File: config.mk
export PLATFORM = ihp-sg13g2
export DESIGN_NAME = ahb_mbox_monitor
export DESIGN_NICKNAME = d
export VERILOG_FILES = /design/src/rtl/mbox_pkg.sv /design/src/rtl/mbox_char_fifo.sv /design/src/rtl/ahb_mbox_monitor.sv
export SDC_FILE = /design/constraint.sdc
export NUM_CORES = 1
export LEC_CHECK = 0
export ABC_AREA = 1
export BUFFER_PORTS_ARGS = -buffer_cell sg13g2_buf_2
export CORE_MARGIN = 22
export CORE_UTILIZATION = 60
export CTS_BUF_LIST = sg13g2_buf_2
export DETAILED_ROUTE_END_ITERATION = 16
export PLACE_DENSITY = 0.85
export SYNTH_ARGS = -nofsm -noshare
export SYNTH_HDL_FRONTEND = slang
export SYNTH_SLANG_ARGS = --single-unit
export TNS_END_PERCENT = 1
File: constraint.sdc
create_clock -name clk -period 4 [get_ports clk]
set_input_delay 0 -clock clk [delete_from_list [all_inputs] [get_ports clk]]
set_output_delay 0 -clock clk [all_outputs]
set_load 0.02 [all_outputs]
File: src/rtl/mbox_pkg.sv
// Shared constants, FSM state type and byte classifier for the AHB mailbox monitor.
package mbox_pkg;

  localparam logic [7:0] MBOX_PASS_CODE = 8'hFF;
  localparam logic [7:0] MBOX_FAIL_CODE = 8'h01;

  localparam logic [1:0] HTRANS_IDLE   = 2'b00;
  localparam logic [1:0] HTRANS_BUSY   = 2'b01;
  localparam logic [1:0] HTRANS_NONSEQ = 2'b10;
  localparam logic [1:0] HTRANS_SEQ    = 2'b11;

  typedef enum logic [1:0] {
    MB_RUN     = 2'd0,
    MB_PASS    = 2'd1,
    MB_FAIL    = 2'd2,
    MB_TIMEOUT = 2'd3
  } mbox_state_e;

  // Console-worthy bytes: printable ASCII plus line feed.
  function automatic logic is_printable(input logic [7:0] b);
    return ((b >= 8'h20) && (b <= 8'h7E)) || (b == 8'h0A);
  endfunction

endpackage

File: src/rtl/mbox_char_fifo.sv
// Synchronous console FIFO; pointers carry an extra wrap bit to tell full from empty.
module mbox_char_fifo #(
  parameter int DEPTH = 16,
  parameter int WIDTH = 8
) (
  input  logic             clk,
  input  logic             rst,
  input  logic             push,
  input  logic             pop,
  input  logic [WIDTH-1:0] din,
  output logic             full,
  output logic             empty,
  output logic [WIDTH-1:0] dout
);

  localparam int AW = $clog2(DEPTH);
  localparam logic [AW:0] PTR_ONE = (AW+1)'(1);

  logic [AW:0]      wptr_q, wptr_d;
  logic [AW:0]      rptr_q, rptr_d;
  logic [WIDTH-1:0] mem_q [DEPTH];
  logic             wr_en_s;
  logic             rd_en_s;

  assign empty = (wptr_q == rptr_q);
  assign full  = (wptr_q[AW] != rptr_q[AW]) && (wptr_q[AW-1:0] == rptr_q[AW-1:0]);

  // A push into a full FIFO is only legal when the head leaves on the same edge.
  assign wr_en_s = push & (~full | pop);
  assign rd_en_s = pop & ~empty;
  assign dout    = empty ? {WIDTH{1'b0}} : mem_q[rptr_q[AW-1:0]];

  always_comb begin
    wptr_d = wptr_q;
    rptr_d = rptr_q;
    if (wr_en_s) begin
      wptr_d = wptr_q + PTR_ONE;
    end else begin
      wptr_d = wptr_q;
    end
    if (rd_en_s) begin
      rptr_d = rptr_q + PTR_ONE;
    end else begin
      rptr_d = rptr_q;
    end
  end

  always_ff @(posedge clk) begin
    if (rst) begin
      wptr_q <= '0;
      rptr_q <= '0;
    end else begin
      wptr_q <= wptr_d;
      rptr_q <= rptr_d;
    end
  end

  always_ff @(posedge clk) begin
    if (wr_en_s) begin
      mem_q[wptr_q[AW-1:0]] <= din;
    end
  end

endmodule

File: src/rtl/ahb_mbox_monitor.sv
// Passive AHB-Lite snooper turning mailbox writes into a console stream and test status.
// Optional idle watchdog enabled by defining MBOX_WATCHDOG_EN.
module ahb_mbox_monitor
  import mbox_pkg::*;
#(
  parameter logic [31:0] MBOX_ADDR   = 32'hD058_0000,
  parameter int          FIFO_DEPTH  = 16,
  parameter logic [31:0] WDOG_CYCLES = 32'h0000_8000
) (
  input  logic        clk,
  input  logic        rst,
  input  logic [31:0] haddr,
  input  logic [1:0]  htrans,
  input  logic        hwrite,
  input  logic [2:0]  hsize,
  input  logic [63:0] hwdata,
  input  logic        hready,
  output logic        char_valid,
  output logic [7:0]  char_data,
  input  logic        char_ready,
  output logic        test_pass,
  output logic        test_fail,
  output logic        test_timeout,
  output logic        done,
  output logic        overflow,
  output logic [31:0] wr_count
);

  mbox_state_e state_q, state_d;
  logic        pend_q, pend_d;
  logic [2:0]  lane_q, lane_d;
  logic        overflow_q, overflow_d;
  logic [31:0] wr_count_q, wr_count_d;

  logic        addr_hit_s;
  logic        complete_s;
  logic [7:0]  wbyte_s;
  logic        push_s;
  logic        fifo_full_s;
  logic        fifo_empty_s;
  logic        wdog_fire_s;
  logic        unused_hsize_s;

  // Transfer size is irrelevant: the byte is picked purely by address lane.
  assign unused_hsize_s = ^hsize;

  assign addr_hit_s = hready & hwrite
                    & ((htrans == HTRANS_NONSEQ) || (htrans == HTRANS_SEQ))
                    & (haddr[31:3] == MBOX_ADDR[31:3]);
  assign complete_s = pend_q & hready;
  assign wbyte_s    = hwdata[{lane_q, 3'b000} +: 8];

`ifdef MBOX_WATCHDOG_EN
  logic [31:0] wdog_q, wdog_d;

  // Idle counter only runs while the test is live; a completing write always wins.
  always_comb begin
    wdog_d      = wdog_q;
    wdog_fire_s = 1'b0;
    if (state_q != MB_RUN) begin
      wdog_d = wdog_q;
    end else if (complete_s) begin
      wdog_d = 32'd0;
    end else if (wdog_q == (WDOG_CYCLES - 32'd1)) begin
      wdog_fire_s = 1'b1;
    end else begin
      wdog_d = wdog_q + 32'd1;
    end
  end

  always_ff @(posedge clk) begin
    if (rst) begin
      wdog_q <= 32'd0;
    end else begin
      wdog_q <= wdog_d;
    end
  end
`else
  logic unused_wdog_s;

  assign unused_wdog_s = ^WDOG_CYCLES;
  assign wdog_fire_s   = 1'b0;
`endif

  always_comb begin
    pend_d     = pend_q;
    lane_d     = lane_q;
    state_d    = state_q;
    push_s     = 1'b0;
    wr_count_d = wr_count_q;
    overflow_d = overflow_q;

    // A new address phase on the completing cycle keeps the pipeline primed.
    if (addr_hit_s) begin
      pend_d = 1'b1;
      lane_d = haddr[2:0];
    end else if (complete_s) begin
      pend_d = 1'b0;
    end else begin
      pend_d = pend_q;
    end

    if (complete_s && (wr_count_q != 32'hFFFF_FFFF)) begin
      wr_count_d = wr_count_q + 32'd1;
    end else begin
      wr_count_d = wr_count_q;
    end

    case (state_q)
      MB_RUN: begin
        if (complete_s) begin
          if (wbyte_s == MBOX_PASS_CODE) begin
            state_d = MB_PASS;
          end else if (wbyte_s == MBOX_FAIL_CODE) begin
            state_d = MB_FAIL;
          end else if (is_printable(wbyte_s)) begin
            push_s = 1'b1;
          end else begin
            push_s = 1'b0;
          end
        end else if (wdog_fire_s) begin
          state_d = MB_TIMEOUT;
        end else begin
          state_d = MB_RUN;
        end
      end
      MB_PASS, MB_FAIL, MB_TIMEOUT: state_d = state_q;
      default: state_d = MB_RUN;
    endcase

    if (push_s && fifo_full_s && !char_ready) begin
      overflow_d = 1'b1;
    end else begin
      overflow_d = overflow_q;
    end
  end

  always_ff @(posedge clk) begin
    if (rst) begin
      state_q    <= MB_RUN;
      pend_q     <= 1'b0;
      lane_q     <= 3'd0;
      overflow_q <= 1'b0;
      wr_count_q <= 32'd0;
    end else begin
      state_q    <= state_d;
      pend_q     <= pend_d;
      lane_q     <= lane_d;
      overflow_q <= overflow_d;
      wr_count_q <= wr_count_d;
    end
  end

  mbox_char_fifo #(
    .DEPTH (FIFO_DEPTH),
    .WIDTH (8)
  ) u_fifo (
    .clk   (clk),
    .rst   (rst),
    .push  (push_s),
    .pop   (char_ready),
    .din   (wbyte_s),
    .full  (fifo_full_s),
    .empty (fifo_empty_s),
    .dout  (char_data)
  );

  assign char_valid   = ~fifo_empty_s;
  assign test_pass    = (state_q == MB_PASS);
  assign test_fail    = (state_q == MB_FAIL);
  assign test_timeout = (state_q == MB_TIMEOUT);
  assign done         = (state_q != MB_RUN);
  assign overflow     = overflow_q;
  assign wr_count     = wr_count_q;

endmodule

File: ihp-sg13g2_excerpts/config.mk
# Some lines of ihp-sg13g2/config.mk
# A value set with ?= is a default, which the design's own settings replace.
export DONT_USE_CELLS += \
sg13g2_lgcp_1 \
sg13g2_sighold \
sg13g2_slgcp_1 \
sg13g2_dfrbp_2
export CORE_MARGIN ?= 17.5
export PLACE_DENSITY ?= 0.65
export MIN_ROUTING_LAYER    ?= Metal2
export MAX_ROUTING_LAYER    ?= Metal5
File: ihp-sg13g2_excerpts/tech.lef
# Some lines of ihp-sg13g2/lef/sg13g2_tech.lef
LAYER Metal1
  TYPE ROUTING ;
  DIRECTION HORIZONTAL ;
  PITCH 0.42 ;
  WIDTH 0.16 ;
END Metal1
LAYER Metal2
  TYPE ROUTING ;
  DIRECTION VERTICAL ;
  PITCH 0.48 ;
  WIDTH 0.20 ;
END Metal2
LAYER Metal3
  TYPE ROUTING ;
  DIRECTION HORIZONTAL ;
  PITCH 0.42 ;
  WIDTH 0.20 ;
END Metal3
LAYER Metal4
  TYPE ROUTING ;
  DIRECTION VERTICAL ;
  PITCH 0.48 ;
  WIDTH 0.20 ;
END Metal4
LAYER Metal5
  TYPE ROUTING ;
  DIRECTION HORIZONTAL ;
  PITCH 0.42 ;
  WIDTH 0.20 ;
END Metal5
# Some lines of ihp-sg13g2/lef/sg13g2_stdcell.lef
SITE CoreSite
  CLASS CORE ;
  SIZE 0.48 BY 3.78 ;
END CoreSite
File: ihp-sg13g2_excerpts/setRC.tcl
# Some lines of ihp-sg13g2/setRC.tcl
# kohm/um and pF/um, for estimates until the routed wires are extracted.
set_layer_rc -layer Metal2 -resistance 2.53519E-03 -capacitance 1.69121E-04
set_layer_rc -layer Metal3 -resistance 1.54329E-03 -capacitance 1.82832E-04
set_layer_rc -layer Metal4 -resistance 6.31424E-04 -capacitance 1.66454E-04
set_layer_rc -layer Metal5 -resistance 6.84051E-04 -capacitance 8.57431E-05
set_wire_rc -signal -resistance 2.07259E-03 -capacitance 1.73072E-04
set_wire_rc -clock -resistance 2.48603E-03 -capacitance 1.44812E-04
File: ihp-sg13g2_excerpts/cells.lib
/* An excerpt, not the whole library; the values are those that the flow read. It holds, for a
   selection of cell families, the type with the most instances after synthesis. It also covers part
   of the worst setup path after layout. Some of that path's arcs have their delay table, in full.
   Where several tables fit an arc's edges, the slowest sets its delay; tables that set no delay on
   this path are left out. Everything else is left out. */
/* ihp-sg13g2/lib/sg13g2_stdcell_typ_1p20V_25C.lib */
library (sg13g2_stdcell_typ_1p20V_25C) {
  delay_model : table_lookup;
  capacitive_load_unit (1,pf);
  leakage_power_unit : "1pW";
  time_unit : "1ns";
  voltage_unit : "1V";
  nom_temperature : 25;
  nom_voltage : 1.2;
  operating_conditions (sg13g2_stdcell_typ_1p20V_25C) {
    process : 1;
    temperature : 25;
    voltage : 1.2;
  }
  lu_table_template (TIMING_DELAY_7x7ds1) {
    variable_1 : input_net_transition;
    variable_2 : total_output_net_capacitance;
  }
  cell (sg13g2_a21oi_1) {
    area : 9.072;
    cell_leakage_power : 114.477;
    pin (Y) {
      direction : "output";
      function : "!((A1*A2)+B1)";
      max_capacitance : 0.3;
    }
    pin (A1) {
      direction : "input";
      capacitance : 0.00301392;
    }
    pin (A2) {
      direction : "input";
      capacitance : 0.00304949;
    }
    pin (B1) {
      direction : "input";
      capacitance : 0.00287829;
    }
  }
  cell (sg13g2_dfrbpq_1) {
    area : 48.9888;
    cell_leakage_power : 510.516;
    pin (Q) {
      direction : "output";
      function : "IQ";
      max_capacitance : 0.3;
    }
    pin (CLK) {
      direction : "input";
      capacitance : 0.00276968;
    }
    pin (D) {
      direction : "input";
      capacitance : 0.00141962;
    }
    pin (RESET_B) {
      direction : "input";
      capacitance : 0.00508666;
    }
    ff (IQ,IQN) {
      clear : "RESET_B'";
      clocked_on : "CLK";
      next_state : "D";
    }
  }
  cell (sg13g2_inv_1) {
    area : 5.4432;
    cell_leakage_power : 63.0032;
    pin (Y) {
      direction : "output";
      function : "!(A)";
      max_capacitance : 0.3;
    }
    pin (A) {
      direction : "input";
      capacitance : 0.00286745;
    }
  }
  cell (sg13g2_nand2_1) {
    area : 7.2576;
    cell_leakage_power : 81.2456;
    pin (Y) {
      direction : "output";
      function : "!(A*B)";
      max_capacitance : 0.3;
      timing () {
        related_pin : "A";
        timing_sense : negative_unate;
        timing_type : combinational;
        cell_fall (TIMING_DELAY_7x7ds1) {
          index_1 ("0.0186, 0.0966, 0.174, 0.3294, 0.6408, 1.263, 2.5074");
          index_2 ("0.001, 0.0234, 0.039, 0.0648, 0.108, 0.18, 0.3");
          values ( \
            "0.0301493, 0.124142, 0.187883, 0.29313, 0.469409, 0.762919, 1.25192", \
            "0.0529312, 0.165599, 0.230177, 0.335584, 0.511926, 0.805905, 1.2946", \
            "0.0657727, 0.201198, 0.27019, 0.377409, 0.55381, 0.84744, 1.33675", \
            "0.083334, 0.257155, 0.338092, 0.455491, 0.636576, 0.930417, 1.41947", \
            "0.108238, 0.339725, 0.442995, 0.58445, 0.789091, 1.09727, 1.58804", \
            "0.142924, 0.458353, 0.594399, 0.778627, 1.03151, 1.38982, 1.91688", \
            "0.191579, 0.617376, 0.80621, 1.05328, 1.38733, 1.84044, 2.47157" \
          );
        }
      }
    }
    pin (A) {
      direction : "input";
      capacitance : 0.00288593;
    }
    pin (B) {
      direction : "input";
      capacitance : 0.00297812;
    }
  }
  cell (sg13g2_o21ai_1) {
    area : 9.072;
    cell_leakage_power : 126.64;
    pin (Y) {
      direction : "output";
      function : "!((A1+A2)*B1)";
      max_capacitance : 0.3;
      timing () {
        related_pin : "B1";
        timing_sense : negative_unate;
        timing_type : combinational;
        when : "(!A1 * A2)";
        cell_rise (TIMING_DELAY_7x7ds1) {
          index_1 ("0.0186, 0.0966, 0.174, 0.3294, 0.6408, 1.263, 2.5074");
          index_2 ("0.001, 0.0234, 0.039, 0.0648, 0.108, 0.18, 0.3");
          values ( \
            "0.0262113, 0.103863, 0.156151, 0.242507, 0.386914, 0.627693, 1.0289", \
            "0.049992, 0.147256, 0.200681, 0.287231, 0.43188, 0.672791, 1.0747", \
            "0.0625123, 0.18345, 0.241251, 0.329751, 0.474512, 0.715363, 1.11694", \
            "0.0802571, 0.241576, 0.311932, 0.411152, 0.56194, 0.803997, 1.20556", \
            "0.103777, 0.328262, 0.421662, 0.547293, 0.722422, 0.979961, 1.38616", \
            "0.13537, 0.446501, 0.576663, 0.744918, 0.972709, 1.28196, 1.72688", \
            "0.176977, 0.604649, 0.788552, 1.02673, 1.33513, 1.7471, 2.29607" \
          );
        }
      }
    }
    pin (A1) {
      direction : "input";
      capacitance : 0.00337155;
    }
    pin (A2) {
      direction : "input";
      capacitance : 0.0033406;
    }
    pin (B1) {
      direction : "input";
      capacitance : 0.00320963;
    }
  }
}
=== The excerpt's cells in the synthesized netlist ===
{| class="wikitable"
|+ Instances and area
! cell type !! count !! area of all instances (µm²)
|-
| nand2_1 || 217 || 1574.9
|-
| dfrbpq_1 || 181 || 8867.0
|-
| o21ai_1 || 146 || 1324.5
|-
| a21oi_1 || 137 || 1242.9
|-
| inv_1 || 90 || 489.9
|-
| other types (26) || 389 || 3862.9
|-
| total || 1160 || 17362.0
|}

=== Cell delays on the worst setup path of the routed design ===
Extracted parasitics: loads include the wires, and delays are computed at the effective capacitance, not at the whole load.

* Path kind: flip-flop to flip-flop
* Launch clock arrival: 0.4373 ns

{| class="wikitable"
|+ Arcs
! cell type !! arc !! transitions !! input wire delay (ns) !! input slew (ns) !! output load (pF) !! arc delay (ns) !! output arrival (ns)
|-
| dfrbpq_1 || CLK -> Q || rise -> fall || 0.0000 || 0.0632 || 0.0037 || 0.1824 || 0.6196
|-
| inv_1 || A -> Y || fall -> rise || 0.0000 || 0.0216 || 0.0343 || 0.1164 || 0.7361
|-
| buf_1 || A -> X || rise -> rise || 0.0004 || 0.1426 || 0.0311 || 0.1831 || 0.9196
|-
| buf_1 || A -> X || rise -> rise || 0.0004 || 0.1327 || 0.0332 || 0.1864 || 1.1064
|-
| a21oi_1 || B1 -> Y || rise -> fall || 0.0001 || 0.1411 || 0.0040 || 0.0625 || 1.1690
|-
| o21ai_1 || B1 -> Y || fall -> rise || 0.0000 || 0.0626 || 0.0055 || 0.0574 || 1.2264
|-
| o21ai_1 || B1 -> Y || rise -> fall || 0.0000 || 0.0936 || 0.0080 || 0.0857 || 1.3122
|-
| o21ai_1 || A2 -> Y || fall -> rise || 0.0001 || 0.0675 || 0.0388 || 0.3446 || 1.6570
|-
| inv_1 || A -> Y || rise -> fall || 0.0004 || 0.4025 || 0.0044 || 0.0916 || 1.7490
|-
| nor3_1 || A -> Y || fall -> rise || 0.0000 || 0.0728 || 0.0084 || 0.1606 || 1.9096
|-
| nand4_1 || A -> Y || rise -> fall || 0.0001 || 0.1465 || 0.0039 || 0.1205 || 2.0302
|-
| a21oi_1 || A2 -> Y || fall -> rise || 0.0000 || 0.0977 || 0.0203 || 0.2008 || 2.2310
|-
| nand2_1 || A -> Y || rise -> fall || 0.0007 || 0.1905 || 0.0183 || 0.1750 || 2.4067
|-
| nor2_1 || B -> Y || fall -> rise || 0.0002 || 0.1458 || 0.0378 || 0.3078 || 2.7147
|-
| inv_1 || A -> Y || rise -> fall || 0.0004 || 0.3238 || 0.0106 || 0.1224 || 2.8376
|-
| nor3_1 || C -> Y || fall -> rise || 0.0001 || 0.0917 || 0.0246 || 0.2943 || 3.1319
|-
| buf_1 || A -> X || rise -> rise || 0.0004 || 0.3324 || 0.0353 || 0.2361 || 3.3684
|-
| buf_1 || A -> X || rise -> rise || 0.0004 || 0.1505 || 0.0321 || 0.1884 || 3.5572
|-
| nor2_1 || B -> Y || rise -> fall || 0.0003 || 0.1370 || 0.0034 || 0.0585 || 3.6160
|-
| a21oi_1 || B1 -> Y || fall -> rise || 0.0000 || 0.0390 || 0.0041 || 0.0702 || 3.6863
|}

* Arrival time: 3.6864 ns
* Required time: 4.3160 ns
* Setup slack: 0.6297 ns

==> flow_metrics.py <==
metrics = {
    "critical_path": {
        "r2r-start": "lane_q[0]$_SDFFE_PP0P_",
        "cpMaxStageDelayCell": "o21ai_1",
        "timing.rr.end": "u_fifo.mem_q[15][6]$_DFFE_PP_",
        "worst_path_most_repeated_cell": "buf_1",
        "worstPathCellList": "inv_1 -> buf_1 -> buf_1 -> a21oi_1 -> o21ai_1 -> o21ai_1 -> o21ai_1 -> inv_1 -> nor3_1 -> nand4_1 -> a21oi_1 -> nand2_1 -> nor2_1 -> inv_1 -> nor3_1 -> buf_1 -> buf_1 -> nor2_1 -> a21oi_1",
        "reg2reg_slack_ns": 0.63,
        "cp.required_ns": 4.32,
        "arrival_ns": 3.69,
        "reg2regPathDepth": 19,
        "path_delay_family": "buffers and inverters",
        "cp_max_fo": 8,
        "cp_num_buf_inv": 7,
        "critical_path_class": "flip-flop to flip-flop",
        "crit_start": "lane_q[0]$_SDFFE_PP0P_",
        "cp_slowest_stage_delay_ns": 0.34,
        "start_kind": "flip-flop",
        "cp.depth": 19,
        "critPathCapture": "u_fifo.mem_q[15][6]$_DFFE_PP_",
        "crit_path_end_kind": "flip-flop",
    },
    "timing": {
        "fin_hold_ws_ns": 0.03447,
        "setup_viol_count_final": 0,
        "rsz0062_at_grt": "false",
        "fin_ws_ns": 0.6297,
        "fmax_ghz": 0.2967,
        "timing.final.crit_share_pct": 84.26,
        "drv_fanout": 1,
        "min_period_ns": 3.370,
        "maxSlewViolCount": 0,
        "totalNegativeSetupSlack_ns": 0,
        "skew_ns": 0.02985,
        "maxSlewHeadroom_pct": 82.83,
        "worst_pin_slew_ns": 0.4306,
        "hold_viol": 0,
    },
    "cts": {
        "htreeDepth": 5,
        "clock_latency_ns": 0.46,
        "tritoncts": "built",
        "cts_root_buf": "buf_2",
        "cts_post_setup_buffers_inserted": 0,
        "cts-resized-gates": 0,
        "clockBufferDepth": 3,
        "path_clk_slew_ns": 0.08,
        "clock-sinks": 181,
        "cts_buffers": 49,
    },
    "grt": {
        "antenna_found_initial": 0,
        "grt_max_degree": 17,
        "track_usage_pct": 10.76,
        "first_global_vias": 8770,
        "grt_pass1_wl_um": 57660,
        "grt-ovfl-total": 0,
    },
    "placement": {
        "post_dp_cell_area_mm2": 0.01989,
        "pre_cts_slack_ns": 0.7176,
        "portBuffers": 147,
        "gp_congestion": 0.6498,
        "place_hpwl_um": 28670,
    },
    "routing": {
        "drc": 0,
        "wl_metal2_um": 18730,
        "ant_nets": 0,
        "metal4WireLength_um": 1798,
        "avgRoutedWirePerCell_um": 23.35,
        "wl_metal3_um": 16240,
        "via_count": 8913,
        "viasPerCell": 5.655,
        "drt_iter0_markers": 567,
        "drtPass1Iterations": 5,
        "finalWirelength_um": 36810,
    },
    "cells_and_area": {
        "final_common_cell": "nand2_1",
        "nets": 1673,
        "final_cell_mix": "nand2_1, buf_2, dfrbpq_1, tiehi, o21ai_1",
        "areaGrowthSynthToFinish_pct": 19.08,
        "fin_area_mm2": 0.02068,
        "antenna_cells": 0,
        "drive_above_1_share_pct": 14.40,
    },
    "job": {
        "cap_violations": 0,
    },
    "power_and_ir_drop": {
        "leakage_nw": 569.9,
        "p_per_area_mw_per_mm2": 153.9,
        "ir_drop_mv": 19.89,
    },
    "yosys": {
        "ys_warn_count": 1,
        "synth.distinct_cells": 31,
        "synth_area_mm2": 0.01736,
        "ys_ff_latch": 181,
        "synth.avg_cell_area_um2": 14.97,
        "syn_inst": 1160,
        "ys_seq_area_share_pct": 51.07,
    },
    "floorplan": {
        "rows": 44,
        "nWellTaps": 0,
        "design.core.area_mm2": 0.02826,
        "die_h_um": 214.1,
        "ios": 152,
        "die_w_um": 214.1,
        "initial_core_util_pct": 61.43,
        "dieArea_mm2": 0.04584,
    },
    "hold_path": {
        "hp-class": "input port to flip-flop",
    },
    "status": {
        "status": "complete, but fails checks",
        "violations": "fanout limit",
    },
}
sequential cells by signal (all words and copies together), names as in the netlist, named ones only:
register / count
lane_q: 3
overflow: 1
pend_q: 1
state_q: 2
u_fifo.mem_q: 128
u_fifo.rptr_q: 5
u_fifo.wptr_q: 5
wr_count: 32
worst min-delay path by stage:
stage	start	end	slack [ns]	cells past startpoint
floorplan	haddr[0]	lane_q[0]$_SDFFE_PP0P_	0.14	2
global placement	rst	wr_count[15]$_SDFFE_PP0P_	0.19	2
detailed placement	rst	wr_count[15]$_SDFFE_PP0P_	0.19	2
CTS	hwdata[62]	u_fifo.mem_q[15][6]$_DFFE_PP_	0.001	5
global route	hwdata[1]	u_fifo.mem_q[14][1]$_DFFE_PP_	0.009	7
finish	hwdata[56]	u_fifo.mem_q[11][0]$_DFFE_PP_	0.03	5
cells by family (layout without fill, tap and decap cells):
logic type	count (synthesis)	in the layout	synth area share (%)
and+or+nand+nor	474	474	22.69
AOI/OAI and AO/OA	308	308	16.88
DFF	181	181	51.07
muxes	8	8	0.8360
other	1	181	0.04180
xor gates and xnor gates	10	10	0.8360
buffers and inverters	178	414	7.650
power by group:
part | internal [mW] | total, mW | switching (mW)
sequential | 2.40 | 2.40 | 0.0000000244
clock | 0.251 | 0.678 | 0.427
combinational | 0.0445 | 0.106 | 0.0614
total | 2.69 | 3.18 | 0.488
final cells by class:
class | instances | area [um^2]
tie | 181 | 1314
clock inverter | 11 | 59.88
fill | 1318 | 7586
timing repair buffer | 261 | 2315
inverter | 93 | 515.3
multi-input combinational | 800 | 7160
clock buffer | 49 | 444.5
sequential | 181 | 8867
layer usage:
layer   vias to the layer above  global-route usage [%]  part of all wire (%)
Metal5                        -                       0                  0.11
Metal3                      295                   16.79                    44
Metal4                        2                  0.1863                   4.9
Metal2                     3956                   27.29                    51
Metal1                     4660                       -                     -
repair_timing:
action                     CTS  global route
hold endpoints to repair    30             7
setup endpoints to repair    0             0
hold buffers                13             4
cell usage after synthesis (all sizes together):
master | n | area share, %
dfrbpq | 181 | 51
and3 | 4 | 0.29
o21ai | 146 | 7.6
and2 | 8 | 0.42
buf | 85 | 4.7
nor3 | 48 | 2.9
a221oi | 25 | 2.1
nor2 | 79 | 3.3
a21oi | 137 | 7.2
nand3 | 47 | 2.5
inv | 93 | 3.0
xor2 | 4 | 0.33
nand3b | 4 | 0.29
nand2 | 233 | 10
nand4 | 13 | 0.82
or2 | 1 | 0.052
mux2 | 8 | 0.84
nor2b | 11 | 0.60
tiehi | 1 | 0.042
nand2b | 18 | 0.94
xnor2 | 6 | 0.50
nor4 | 8 | 0.50
worst min-delay path, stage by stage:
cell and delay (ns):
buf_2 0.06, o21ai_1 0.08, nand3_1 0.07, nand2_1 0.15
o21ai_1 0.10
metrics by stage:
step                      utilization, %  instances  power, mW
after global routing               73.16       1576      3.262
final                              73.16       1576      3.183
after global placement             70.39       1499      2.537
after detailed placement           70.39       1499      2.538
after floorplan                        -       1340      2.494
after CTS                          72.93       1572      3.174
Note: power is estimated with default switching activity, not from simulation.
